## src/rtl/uart_pkg.sv

```systemverilog
`default_nettype none
// +--------------------------------------------------------------+
// | Package : uart_pkg                                           |
// | Dispatcher state encoding and counter width helper.          |
// | Rev     : 1.0                                                |
// +--------------------------------------------------------------+
package uart_pkg;

   typedef enum logic [1:0] {
      IDLE      = 2'd0,
      SEND      = 2'd1,
      WAIT_BUSY = 2'd2,
      WAIT_DONE = 2'd3
   } tx_state_t;

   // Bits needed to hold the values 0..n inclusive (n a power of two).
   function automatic int cnt_width(input int n);
      return $clog2(n) + 1;
   endfunction

endpackage
`default_nettype wire

```

## src/rtl/sync_fifo.sv

```systemverilog
`default_nettype none
// +--------------------------------------------------------------+
// | Module : sync_fifo                                           |
// | Byte FIFO with flush and simultaneous push/pop at full.      |
// | Rev    : 1.0                                                 |
// +--------------------------------------------------------------+
module sync_fifo
   import uart_pkg::*;
#(
   parameter int DEPTH = 8
) (
   input  logic                     clk,
   input  logic                     rst,
   input  logic [7:0]               wr_data,
   input  logic                     wr_en,
   input  logic                     pop,
   input  logic                     flush,
   input  logic                     keep_head,
   output logic [7:0]               head_data,
   output logic                     full,
   output logic                     empty,
   output logic [$clog2(DEPTH):0]   level,
   output logic                     dropped
);

   localparam int AW = $clog2(DEPTH);
   localparam logic [AW:0] c_one  = (AW+1)'(1);
   localparam logic [AW:0] c_full = (AW+1)'(DEPTH);

   logic [AW:0] r_wr_cnt;
   logic [AW:0] r_rd_cnt;
   logic [7:0]  r_mem [DEPTH];
   logic        w_push;

   assign level     = r_wr_cnt - r_rd_cnt;
   assign full      = (level == c_full);
   assign empty     = (level == '0);
   assign head_data = r_mem[r_rd_cnt[AW-1:0]];

   // A pop frees the slot the push needs, so a full FIFO still accepts then.
   assign w_push  = wr_en & ~flush & (~full | pop);
   assign dropped = wr_en & ~flush & full & ~pop;

   always_ff @(posedge clk or posedge rst) begin
      if (rst) begin
         r_wr_cnt <= '0;
         r_rd_cnt <= '0;
      end else begin
         if (pop)
            r_rd_cnt <= r_rd_cnt + c_one;
         if (flush)
            r_wr_cnt <= r_rd_cnt + {{AW{1'b0}}, keep_head};
         else if (w_push)
            r_wr_cnt <= r_wr_cnt + c_one;
      end
   end

   always_ff @(posedge clk) begin
      if (w_push)
         r_mem[r_wr_cnt[AW-1:0]] <= wr_data;
   end

endmodule
`default_nettype wire

```

## src/rtl/uart_tx_fifo.sv

```systemverilog
`default_nettype none
// +--------------------------------------------------------------+
// | Module : uart_tx_fifo                                        |
// | Byte buffer and send dispatcher ahead of the UART TX.        |
// | Rev    : 1.0                                                 |
// +--------------------------------------------------------------+
module uart_tx_fifo
   import uart_pkg::*;
#(
   parameter int DEPTH        = 8,
   parameter int SYNC_STAGES  = 2,
   parameter int BUSY_TIMEOUT = 4096
) (
   input  logic                     clk,
   input  logic                     rst,
   input  logic [7:0]               wr_data,
   input  logic                     wr_en,
   input  logic                     flush,
   input  logic                     clr_ovf,
   output logic                     full,
   output logic                     empty,
   output logic [$clog2(DEPTH):0]   level,
   output logic                     overflow,
   output logic [7:0]               tx_data,
   output logic                     tx_send,
   input  logic                     tx_ready,
   output logic                     busy
);

   localparam int TW = cnt_width(BUSY_TIMEOUT);
   localparam logic [TW-1:0] c_tmo_last = TW'(BUSY_TIMEOUT - 1);
   localparam logic [TW-1:0] c_tmo_one  = TW'(1);

   tx_state_t              r_state;
   tx_state_t              w_state_nxt;
   logic [SYNC_STAGES-1:0] r_sync;
   logic [TW-1:0]          r_tmo;
   logic [7:0]             r_tx_data;
   logic                   r_ovf;
   logic [7:0]             w_head;
   logic                   w_rdy_s;
   logic                   w_launch;
   logic                   w_pop;
   logic                   w_keep;
   logic                   w_dropped;

   sync_fifo #(
      .DEPTH     (DEPTH)
   ) u_fifo (
      .clk       (clk),
      .rst       (rst),
      .wr_data   (wr_data),
      .wr_en     (wr_en),
      .pop       (w_pop),
      .flush     (flush),
      .keep_head (w_keep),
      .head_data (w_head),
      .full      (full),
      .empty     (empty),
      .level     (level),
      .dropped   (w_dropped)
   );

   always_ff @(posedge clk or posedge rst) begin
      if (rst) begin
         r_sync <= '1;
      end else begin
         r_sync[0] <= tx_ready;
         for (int i = 1; i < SYNC_STAGES; i++)
            r_sync[i] <= r_sync[i-1];
      end
   end

   assign w_rdy_s  = r_sync[SYNC_STAGES-1];
   assign w_launch = (r_state == IDLE) & ~empty;
   assign w_pop    = (r_state == WAIT_DONE) & w_rdy_s;
   // A byte being launched this very cycle must survive a concurrent flush,
   // otherwise its later pop would underflow the pointers.
   assign w_keep   = busy | w_launch;

   assign busy     = (r_state != IDLE);
   assign tx_send  = (r_state == SEND);
   assign tx_data  = r_tx_data;
   assign overflow = r_ovf;

   always_comb begin
      w_state_nxt = r_state;
      case (r_state)
         IDLE:      if (!empty) w_state_nxt = SEND;
         SEND:      w_state_nxt = WAIT_BUSY;
         WAIT_BUSY: begin
            if (!w_rdy_s)
               w_state_nxt = WAIT_DONE;
            else if (r_tmo == c_tmo_last)
               w_state_nxt = SEND;
         end
         WAIT_DONE: if (w_rdy_s) w_state_nxt = IDLE;
         default:   w_state_nxt = IDLE;
      endcase
   end

   always_ff @(posedge clk or posedge rst) begin
      if (rst) begin
         r_state   <= IDLE;
         r_tx_data <= 8'h00;
         r_tmo     <= '0;
         r_ovf     <= 1'b0;
      end else begin
         r_state <= w_state_nxt;
         if (w_launch)
            r_tx_data <= w_head;
         if (r_state == SEND)
            r_tmo <= '0;
         else if (r_state == WAIT_BUSY)
            r_tmo <= r_tmo + c_tmo_one;
         if (w_dropped)
            r_ovf <= 1'b1;
         else if (clr_ovf)
            r_ovf <= 1'b0;
      end
   end

endmodule
`default_nettype wire

```

## config.mk

```make
export PLATFORM = asap7
export DESIGN_NAME = uart_tx_fifo
export DESIGN_NICKNAME = d
export VERILOG_FILES = /design/src/rtl/uart_pkg.sv /design/src/rtl/sync_fifo.sv /design/src/rtl/uart_tx_fifo.sv
export SDC_FILE = /design/constraint.sdc
export NUM_CORES = 1
export LEC_CHECK = 0
export BUFFER_PORTS_ARGS = -buffer_cell BUFx2_ASAP7_75t_R
export CAP_MARGIN = 20
export CELL_PAD_IN_SITES_DETAIL_PLACEMENT = 0
export CELL_PAD_IN_SITES_GLOBAL_PLACEMENT = 2
export CORE_MARGIN = 1
export CORE_UTILIZATION = 45
export CORNER = WC
export CTS_BUF_LIST = BUFx8_ASAP7_75t_R
export DETAILED_ROUTE_END_ITERATION = 8
export GPL_TIMING_DRIVEN = 0
export PLACE_DENSITY = 0.9
export SLEW_MARGIN = 15
export SYNTH_ARGS = -nofsm -noshare
export SYNTH_HDL_FRONTEND = slang
export SYNTH_HIERARCHICAL = 1
export SYNTH_MINIMUM_KEEP_SIZE = 0
export SYNTH_SLANG_ARGS = --single-unit
```

## constraint.sdc

```tcl
# times in ps, capacitances in fF
create_clock -name clk -period 1990 [get_ports clk]
set_input_delay 99.5 -clock clk [delete_from_list [all_inputs] [get_ports clk]]
set_output_delay 99.5 -clock clk [all_outputs]
set_load 2 [all_outputs]
```

==> summary.txt, run 1 <==
Synth Cell Area - 74.6 sq um
Critical path fanouts, max - 10
CTS tree - done
Worst stage delay on the critical path - 94 ps
Worst rel slew slack - 67.7%
Detailed-placement wirelength estimate - 1.03 mm
Critical path data required time - 2041 ps
Hold_buf cts - 0
Fill cells - 914
Final Slew Violations - 0
Yosys reg bits - 98
CP Class - reg -> reg
DR vias - 4864
# placed instances - 720
R2r startpoint - u_fifo/r_rd_cnt[0]
FF-to-FF setup slack - 1258 ps
Synth warn - 33
Setup TNS - 0 ps
Seq/Total Area, Yosys - 42.3%
Status - finished clean
Worst-path clk slew - 27 ps
Top cells by area, synth - DFFHQNx1, DFFASRHQNx1, NAND2x1
Fraction of final layout cells sized beyond drive strength 1 - 36.1%
First-pass detailed-route iteration total - 3
Fin crit share - 36.8%
RR Endpoint - u_fifo/r_wr_cnt[3]
Vias in the first global route - 4551
I/O pin cnt - 31
DRT antenna net count - 0
Cell Rows - 47
Gp weighted congestion - 0.547
Setup bufs post-CTS - 0
Largest net degree at the start of global routing - 16
Max VDD drop - 0.813 mV
RSZ-0062 raised after global routing - no
Num CTS Buffers - 9
Latest clock arrival within the worst-skew pair - 79 ps
Worst Tran Pin Value - 103 ps
Max clock buf depth - 2
CP max stage cell - DFFASRHQNx1
Worst-path cell chain - BUFx6f -> INVx1 -> BUFx2 -> NAND2x1 -> FAx1 -> XNOR2x1 -> XNOR2x1 -> OR3x1 -> NOR2x1 -> AND3x1 -> INVx1 -> NAND2x1 -> OR3x1 -> XOR2x2 -> AND2x2 -> AO21x1
Buf/Inv on CP - 4
Largest area contributor in the synthesized netlist - DFFHQNx1
Clk root buf - BUFx8
Number of library cell types mapped by synthesis - 36
Global-route wire length before repair - 2.27 mm
Post-synthesis cell count - 563
PortBufs - 30
Lkg Pwr - 879 nW
Gr ovfl total - 0
Final Worst Setup Slack - 1258 ps
Share of flip-flops with an asynchronous set or reset - 34.7%
Residual DRC - 0
GRT Total Usage - 7.92%
Worst R2R Path Depth - 16
Post-Place Worst Slack - 1254 ps
Fmax - 1.37 GHz
Area growth syn-to-layout - 11.5%
DR WL/cell - 1.91 um
DR vias/cell - 6.61
Crit end category - flip-flop
Nets - 652
CP Data Arrival Time - 783 ps
Primary FF master, synth - DFFHQNx1
Final hold vios - 0
DR iter-0 viols - 56
Die W - 14.9 um
Post-synth top area share - 25.0%
Chip height - 14.9 um
Worst Hold End - r_sync[0]
Core Region - 162 sq um
Crit-path leading delay family - simple AND/OR/NAND/NOR gates
Skew final - 5.47 ps
Final total power - 0.261 mW
Pwr Density - 3140 mW/mm^2
Post_cts resized - 0
Setup violators final - 0
Die area - 221 sq um
Syn_area_per_cell - 0.133 sq um
Worst setup SP type - flip-flop
Worst Hold Launch - tx_ready
# clock sinks - 98
Fin crit period - 732 ps
H-Tree Depth - 3
Max Cap Viol - 0
Ant. Diodes - 0
Non-Filler Instances - 736
Routed WL - 1.41 mm
Hold Crit Depth - 1
Hold Crit Class - in -> reg
Initial Util - 45.9%
## per-stage QoR
stage	cell area, sq um	util, %	hold WS [ps]
after detailed placement	81.2	50.0	71.1
after CTS	83.2	51.2	17.4
final	83.2	51.2	19.7
after global routing	83.2	51.2	15.7
after global placement	80.9	49.8	70.5
after floorplan	76.0	-	67.2
## synth_stat cells (2+ instances only)
master / n
OR4x1: 3
BUFx6f: 8
BUFx3: 5
AND3x1: 6
BUFx12f: 3
OR4x2: 2
AND2x2: 6
OA211x2: 31
DFFASRHQNx1: 34
XOR2x2: 4
XNOR2x1: 4
NAND2x1: 96
BUFx2: 22
AO22x1: 2
AO211x2: 3
NOR2x1: 15
AO21x1: 35
AO21x2: 4
DFFHQNx1: 64
INVx1: 69
OR3x1: 22
OA21x2: 73
TIEHIx1: 2
OR2x2: 15
XNOR2x2: 7
AO32x1: 3
OAI21x1: 14
OR5x1: 3
## power breakdown
group / internal, mW / switching, mW
sequential: 0.0777 / 0.0157
clock: 0.0131 / 0.0156
combinational: 0.0751 / 0.0633
## state kept, by name (all words and copies together) (netlist names)
signal and cells:
u_fifo/r_mem 64, r_tmo 13, tx_data 8, u_fifo/r_rd_cnt 4, u_fifo/r_wr_cnt 4, r_state 2, r_sync 2, overflow 1
## cells in the final DEF (no fill, tap or decap), drive strengths merged
cell type  instances
AND4               1
FA                 1
OA21              73
OR5                4
OR4                5
AND2               6
BUF               78
AOI211             1
INV               77
AND3               6
AO211              3
OAI21             14
TIEHI             34
XNOR2             11
AO32               3
OR2               15
OA22               1
NOR2              16
NOR3               1
AO22               2
NAND2             96
XOR2               4
OA211             31
DFFASRHQN         34
AO21              39
OR3               22
DFFHQN            64
## layout make-up
type                    count  area [sq um]  area share [%]
multi-input cells         355          35.9            43.1
flip-flops and latches     98          31.6            37.9
plain buffers              38          3.99            4.80
inverters                  70          3.11            3.73
well taps                  94          2.74            3.29
repair buffers             31          2.39            2.87
clock buffers               9          1.57            1.89
tie cells                  34          1.49            1.79
clock inverters             7         0.481           0.578
## worst max path at each step
| stage | start | end | cells past startpoint |
|---|---|---|---|
| after floorplan | u_fifo/r_rd_cnt[0] | u_fifo/r_wr_cnt[3] | 16 |
| after global placement | u_fifo/r_rd_cnt[0] | u_fifo/r_wr_cnt[3] | 16 |
| after detailed placement | u_fifo/r_rd_cnt[0] | u_fifo/r_wr_cnt[3] | 16 |
| after CTS | u_fifo/r_rd_cnt[0] | u_fifo/r_wr_cnt[3] | 16 |
| after global routing | u_fifo/r_rd_cnt[0] | u_fifo/r_wr_cnt[3] | 16 |
| final | u_fifo/r_rd_cnt[0] | u_fifo/r_wr_cnt[3] | 16 |
## logic make-up after synthesis
family	share of synthesized area, %
and+or+nand+nor	20.7
AOI/OAI and AO/OA	23.9
buffers and inverters	9.50
DFF	42.3
xor gates and xnor gates	3.30
other	0.117
adders and majority gates	0.274
## layer usage
metal | global-route usage, % | routed length, um | part of all wire, %
M2 | 19.6 | 631 | 45
M3 | 15.4 | 674 | 48
M4 | 1.96 | 81 | 5.7
M5 | 1.65 | 21 | 1.5
M6 | 0 | 0 | 0
M7 | 0 | 0 | 0
Power figures use the tool's default switching activity.
==> run 2: changes to the inputs <==
--- a/config.mk
+++ b/config.mk
@@ -10,12 +10,12 @@
 export CELL_PAD_IN_SITES_DETAIL_PLACEMENT = 0
 export CELL_PAD_IN_SITES_GLOBAL_PLACEMENT = 2
 export CORE_MARGIN = 1
-export CORE_UTILIZATION = 45
+export CORE_UTILIZATION = 42
 export CORNER = WC
 export CTS_BUF_LIST = BUFx8_ASAP7_75t_R
 export DETAILED_ROUTE_END_ITERATION = 8
 export GPL_TIMING_DRIVEN = 0
-export PLACE_DENSITY = 0.9
+export PLACE_DENSITY = 0.85
 export SLEW_MARGIN = 15
 export SYNTH_ARGS = -nofsm -noshare
 export SYNTH_HDL_FRONTEND = slang
==> constraint.sdc (replaced) <==
# times in ps, capacitances in fF
create_clock -name clk -period 730 [get_ports clk]
set_input_delay 36.5 -clock clk [delete_from_list [all_inputs] [get_ports clk]]
set_output_delay 36.5 -clock clk [all_outputs]
set_load 2 [all_outputs]
==> run 2 against run 1 <==
  * Maximum frequency is 4.1% higher
  * Register-to-register slack worse by 1200 ps
  * Clock skew is 0.74 ps higher
  * Global-route usage is 0.32 points lower
  * Critical path type unchanged
  * Critical endpoint unchanged
==> summary.txt, run 2 (synthesis results as in run 1) <==
DRT antenna net count - 0 (unchanged)
Final hold vios - 0 (unchanged)
Status - finished clean
Worst-path cell chain - BUFx6f -> INVx1 -> BUFx6f -> NAND2x1 -> FAx1 -> XNOR2x1 -> XNOR2x1 -> OR3x1 -> NOR2x1 -> AND3x1 -> INVx1 -> NAND2x1 -> OR3x1 -> XOR2x2 -> AND2x2 -> AO21x1
Fraction of final layout cells sized beyond drive strength 1 - 37.1% (+0.96 points)
GRT Total Usage - 7.61% (-0.32 points)
Critical path fanouts, max - 10 (unchanged)
First-pass detailed-route iteration total - 3 (unchanged)
DR vias - 4893 (+0.60%)
PortBufs - 30 (unchanged)
Final Worst Setup Slack - 26.5 ps (-1231 ps)
FF-to-FF setup slack - 26 ps (-1231 ps)
Worst setup SP type - flip-flop
Buf/Inv on CP - 4 (unchanged)
Core Region - 176 sq um (+8.2%)
Worst rel slew slack - 64.9% (-2.8 points)
RR Endpoint - u_fifo/r_wr_cnt[3]
Final Slew Violations - 0 (unchanged)
DR WL/cell - 1.90 um (-0.93%)
Ant. Diodes - 0 (unchanged)
Max Cap Viol - 0 (unchanged)
Worst Tran Pin Value - 112 ps (+8.99 ps)
Global-route wire length before repair - 2.25 mm (-0.93%)
Most common cell after layout, fill and taps aside - NAND2x1
Most frequent cells in the layout - NAND2x1, OA21x2, INVx1
DR iter-0 viols - 116 (+110%)
Fill cells - 957 (+4.7%)
H-Tree Depth - 3 (unchanged)
M3 wire length - 674 um (unchanged)
Latest clock arrival within the worst-skew pair - 80 ps (about the same)
Routed WL - 1.41 mm (+0.28%)
RSZ-0062 raised after global routing - no
Critical path data required time - 782 ps (-1259 ps)
R2r startpoint - u_fifo/r_rd_cnt[0]
Num CTS Buffers - 9 (unchanged)
I/O pin cnt - 31 (unchanged)
Wire length on M2 - 631 um (unchanged)
Worst R2R Path Depth - 16 (unchanged)
Gr ovfl total - 0 (unchanged)
Top Layer Used - M5
DR vias/cell - 6.57 (-0.62%)
Worst-path clk slew - 29 ps (+2 ps)
Gp weighted congestion - 0.571 (+4.3%)
Hold Crit Class - in -> async
Fin crit period - 704 ps (-28.8 ps)
WL M4 - 80 um (-1.2%)
Area growth syn-to-layout - 13.2%
Fmax - 1.42 GHz (+4.1%)
Initial Util - 42.5% (-3.5 points)
Final non-filler cell area - 84.5 sq um (+1.5%)
Die W - 15.3 um (+3.0%)
Max VDD drop - 1.97 mV (+140%)
Number of flip-flops in the largest register - 64 (unchanged)
Vias in the first global route - 4597 (+1.0%)
CTS tree - done
Cell Rows - 49 (+4.3%)
Placement-stage cell area - 81.2 sq um (about the same)
Setup violators final - 0 (unchanged)
Post-Place Worst Slack - -13.9 ps (-1268 ps)
Hold WS - 1.16 ps (-18.6 ps)
Lkg Pwr - 893 nW (+1.6%)
Post-layout util - 48.1% (-3.2 points)
Crit-path leading delay family - simple AND/OR/NAND/NOR gates
Skew final - 6.21 ps (+0.738 ps)
Nets - 657 (+0.77%)
Max clock buf depth - 2 (unchanged)
CP Data Arrival Time - 755 ps (-28 ps)
Detailed-placement wirelength estimate - 1.05 mm (+1.5%)
Residual DRC - 0 (unchanged)
Fin crit share - 96.4% (+60 points)
Worst stage delay on the critical path - 95 ps (about the same)
Crit end category - flip-flop
Largest net degree at the start of global routing - 19 (+3)
# clock sinks - 98 (unchanged)
CP max stage cell - DFFASRHQNx1
Clk root buf - BUFx8
Pwr Density - 8600 mW/mm^2 (+170%)
Die area - 235 sq um (+6.2%)
Chip height - 15.3 um (+3.0%)
CP Class - reg -> reg
-- run 2: changes by cell type in the layout (fill, tap and decap cells not counted) --
cell,previous run,this run
INVx5,1,3
CKINVDCx5p33,0,1
INVx2,2,1
BUFx10,1,0
BUFx6f,8,10
INVx1,71,68
BUFx2,52,56
INVx3,2,1
BUFx8,9,10
CKINVDCx8,0,1
-- run 2: worst min-delay path, cell delays in order --
cell   delay (ps)
BUFx2          23
BUFx2          29
INVx2          41
-- run 2: per-layer routing --
| metal | track usage, % | vias up |
|---|---|---|
| M1 | - | 1963 |
| M2 | 18.6 | 2742 |
| M3 | 14.8 | 166 |
| M4 | 1.66 | 22 |
| M5 | 2.05 | 0 |
| M6 | 0 | 0 |
| M7 | 0 | - |
-- run 2: how the worst max path moves through the flow --
stage                  startpoint                 end  depth (start not counted)
2_1_floorplan  u_fifo/r_rd_cnt[0]  u_fifo/r_wr_cnt[3]                         16
3_3_place_gp   u_fifo/r_rd_cnt[0]  u_fifo/r_wr_cnt[3]                         16
3_5_place_dp   u_fifo/r_rd_cnt[0]  u_fifo/r_wr_cnt[3]                         16
4_1_cts        u_fifo/r_rd_cnt[0]  u_fifo/r_wr_cnt[3]                         16
5_1_grt        u_fifo/r_rd_cnt[0]  u_fifo/r_wr_cnt[3]                         16
6_report       u_fifo/r_rd_cnt[0]  u_fifo/r_wr_cnt[3]                         16
-- run 2: repair_timing --
action	in CTS	in global routing
pin swaps	1	0
setup buffers	1	0
hold buffers	4	0
endpoints found under the setup margin	1	3
endpoints found under the hold margin	23	0
resized for setup	1	1
-- run 2: layout make-up --
class                   instances  area, sq um  area share (%)
clock buffers                  10         1.75            2.07
inverters                      70         3.11            3.68
well taps                      98         2.86            3.38
tie cells                      34         1.49            1.76
clock inverters                 6         1.06            1.26
plain buffers                  38         4.07            4.82
flip-flops and latches         98         31.6            37.3
multi-input cells             355         35.9            42.5
repair buffers                 36         2.70            3.19
-- run 2: through the flow --
stage | instances | power (mW) | TNS (ps)
global route | 745 | 0.755 | 0
global placement | 723 | 0.635 | -2.62
finish | 745 | 0.726 | 0
CTS | 745 | 0.729 | 0
floorplan | 595 | 0.578 | 0
detailed placement | 724 | 0.638 | -13.9
-- run 2: power by group --
part / switching (mW) / total (mW) / leakage, nW / internal [mW]
Clock: 0.0482 / 0.0897 / 45.2 / 0.0414
Combinational: 0.174 / 0.382 / 561 / 0.207
Sequential: 0.0428 / 0.255 / 287 / 0.212
==> run 3: changes to the inputs <==
--- a/config.mk
+++ b/config.mk
@@ -7,15 +7,13 @@
 export LEC_CHECK = 0
 export BUFFER_PORTS_ARGS = -buffer_cell BUFx2_ASAP7_75t_R
 export CAP_MARGIN = 20
-export CELL_PAD_IN_SITES_DETAIL_PLACEMENT = 0
-export CELL_PAD_IN_SITES_GLOBAL_PLACEMENT = 2
 export CORE_MARGIN = 1
-export CORE_UTILIZATION = 42
+export CORE_UTILIZATION = 45
 export CORNER = WC
 export CTS_BUF_LIST = BUFx8_ASAP7_75t_R
 export DETAILED_ROUTE_END_ITERATION = 8
 export GPL_TIMING_DRIVEN = 0
-export PLACE_DENSITY = 0.85
+export PLACE_DENSITY = 0.66
 export SLEW_MARGIN = 15
 export SYNTH_ARGS = -nofsm -noshare
 export SYNTH_HDL_FRONTEND = slang
==> run 3 against run 2 <==
  * Power is 0.71% lower
  * Register-to-register slack got worse by 6 ps
  * Clock skew increased by 0.84 ps
  * Worst hold slack better by 4.8 ps
  * Critical path depth unchanged
  * Combinational power about the same
  * Setup slack got worse by 6.4 ps
  * Count of clock-buffer cells in the layout unchanged
  * Global-route usage rose by 0.37 points
  * Die area decreased by 5.8%
  * Cell area decreased by 0.43%
  * Critical endpoint unchanged
  * Largest cell class unchanged
  * Largest power group unchanged
==> summary.txt, run 3 (synthesis results as in run 1) <==
Status - finished clean
Routed WL - 1.44 mm (+2.0%)
Worst-path clk slew - 30 ps (about the same)
Residual DRC - 0 (unchanged)
# clock sinks - 98 (unchanged)
Gp weighted congestion - 0.574 (+0.42%)
PortBufs - 30 (unchanged)
Final total power - 0.721 mW (-0.71%)
Worst rel slew slack - 64.5% (-0.38 points)
Worst Tran Pin Value - 114 ps (+1.21 ps)
Cell Rows - 47 (-4.1%)
CP Data Arrival Time - 763 ps (+7 ps)
R2r startpoint - u_fifo/r_rd_cnt[0]
Placement-stage cell area - 81.2 sq um (about the same)
Global-route wire length before repair - 2.26 mm (+0.71%)
Chip height - 14.9 um (-2.9%)
Largest net degree at the start of global routing - 18 (-1)
DR iter-0 viols - 105 (-9.5%)
Pwr Density - 8570 mW/mm^2 (-0.28%)
Setup violators final - 0 (unchanged)
Initial Util - 45.9% (+3.5 points)
CTS tree - done
Nets - 658 (+0.15%)
DRT antenna net count - 0 (unchanged)
Hold Crit Class - in -> async
Fmax - 1.41 GHz (-0.90%)
Clk root buf - BUFx8
Final Slew Violations - 0 (unchanged)
Die W - 14.9 um (-2.9%)
Post-layout util - 51.8% (+3.7 points)
Die area - 221 sq um (-5.8%)
Critical path data required time - 783 ps (about the same)
Latest clock arrival within the worst-skew pair - 81 ps (about the same)
Number of flip-flops in the largest register - 64 (unchanged)
Max clock buf depth - 2 (unchanged)
FF-to-FF setup slack - 20 ps (-6 ps)
Final non-filler cell area - 84.1 sq um (-0.43%)
Skew final - 7.05 ps (+0.842 ps)
Gr ovfl total - 0 (unchanged)
Num CTS Buffers - 9 (unchanged)
Fin crit period - 710 ps (+6.37 ps)
CP Class - reg -> reg
Crit end category - flip-flop
Max Cap Viol - 0 (unchanged)
Area growth syn-to-layout - 12.7%
RSZ-0062 raised after global routing - no
Max VDD drop - 2.19 mV (+11%)
DR vias - 4960 (+1.4%)
Critical path fanouts, max - 10 (unchanged)
Most common cell after layout, fill and taps aside - NAND2x1
RR Endpoint - u_fifo/r_wr_cnt[3]
I/O pin cnt - 31 (unchanged)
Final Worst Setup Slack - 20.1 ps (-6.37 ps)
Most frequent cells in the layout - NAND2x1, OA21x2, INVx1
Fin crit share - 97.2% (+0.87 points)
Lkg Pwr - 891 nW (-0.29%)
First-pass detailed-route iteration total - 6 (+3)
H-Tree Depth - 3 (unchanged)
Final hold vios - 0 (unchanged)
DR WL/cell - 1.94 um (+2.4%)
Ant. Diodes - 0 (unchanged)
Vias in the first global route - 4491 (-2.3%)
Post-Place Worst Slack - -9.23 ps (+4.68 ps)
Fraction of final layout cells sized beyond drive strength 1 - 37.0% (-0.057 points)
Hold WS - 5.92 ps (+4.76 ps)
Worst setup SP type - flip-flop
Detailed-placement wirelength estimate - 1.02 mm (-2.7%)
Fill cells - 881 (-7.9%)
DR vias/cell - 6.68 (+1.8%)
Core Region - 162 sq um (-7.6%)
Worst R2R Path Depth - 16 (unchanged)
GRT Total Usage - 7.98% (+0.37 points)
-- run 3: cell types whose count changed in the layout (fill, tap and decap cells not counted), sizes merged --
cell,change
CKINVDC,-1
INV,+1
BUF,+1
-- run 3: metal layers --
layer	GRT usage, %	wire length, um	vias up
M7	0	0	-
M6	0	0	0
M5	1.67	21	0
M4	2.24	97	16
M3	14.9	680	202
M2	20.2	643	2779
M1	-	-	1963
-- run 3: how the worst max path moves through the flow --
stage / endpoint / startpoint / depth (start not counted)
after global placement: u_fifo/r_wr_cnt[3] / u_fifo/r_rd_cnt[0] / 16
after global routing: u_fifo/r_wr_cnt[3] / u_fifo/r_rd_cnt[0] / 16
after floorplan: u_fifo/r_wr_cnt[3] / u_fifo/r_rd_cnt[0] / 16
after CTS: u_fifo/r_wr_cnt[3] / u_fifo/r_rd_cnt[0] / 16
after detailed placement: u_fifo/r_wr_cnt[3] / u_fifo/r_rd_cnt[0] / 16
final: u_fifo/r_wr_cnt[3] / u_fifo/r_rd_cnt[0] / 16
-- run 3: worst max-delay path, stage by stage, from the launching register on --
cell and delay [ps]:
DFFASRHQNx1 94, BUFx6f 40, INVx1 30, BUFx3 49, NAND2x1 23, FAx1 46
XNOR2x1 49, XNOR2x1 40, OR3x1 37, NOR2x1 28, AND3x1 31, INVx1 22
NAND2x1 32, OR3x1 56, XOR2x2 53, AND2x2 28, AO21x1 23
-- run 3: power by group --
group	leakage [nW]	switching [mW]	total [mW]	internal [mW]
combinational	563	0.175	0.382	0.206
sequential	287	0.0427	0.255	0.212
clock	40.9	0.0449	0.0847	0.0397
total	891	0.262	0.721	0.458
-- run 3: through the flow --
| stage | cells | setup TNS, ps |
|---|---|---|
| finish | 742 | 0 |
| global route | 742 | 0 |
| floorplan | 595 | 0 |
| global placement | 719 | -1.47 |
| detailed placement | 720 | -9.23 |
| CTS | 742 | 0 |
-- run 3: what timing repair did --
item,4_1_cts,5_1_grt
hold buffers,5,0
hold endpoints to repair,19,0
setup buffers,1,0
resized for setup,1,0
endpoints found under the setup margin,1,0
-- run 3: cell type report --
cell class | count | area, sq um | share of cell area (%)
Multi-Input combinational cell | 355 | 35.9 | 42.7
Sequential cell | 98 | 31.6 | 37.5
Buffer | 38 | 4.01 | 4.77
Inverter | 70 | 3.11 | 3.69
Timing Repair Buffer | 37 | 2.86 | 3.40
Tap cell | 94 | 2.74 | 3.26
Clock buffer | 10 | 1.75 | 2.08
Tie cell | 34 | 1.49 | 1.77
Clock inverter | 6 | 0.714 | 0.849
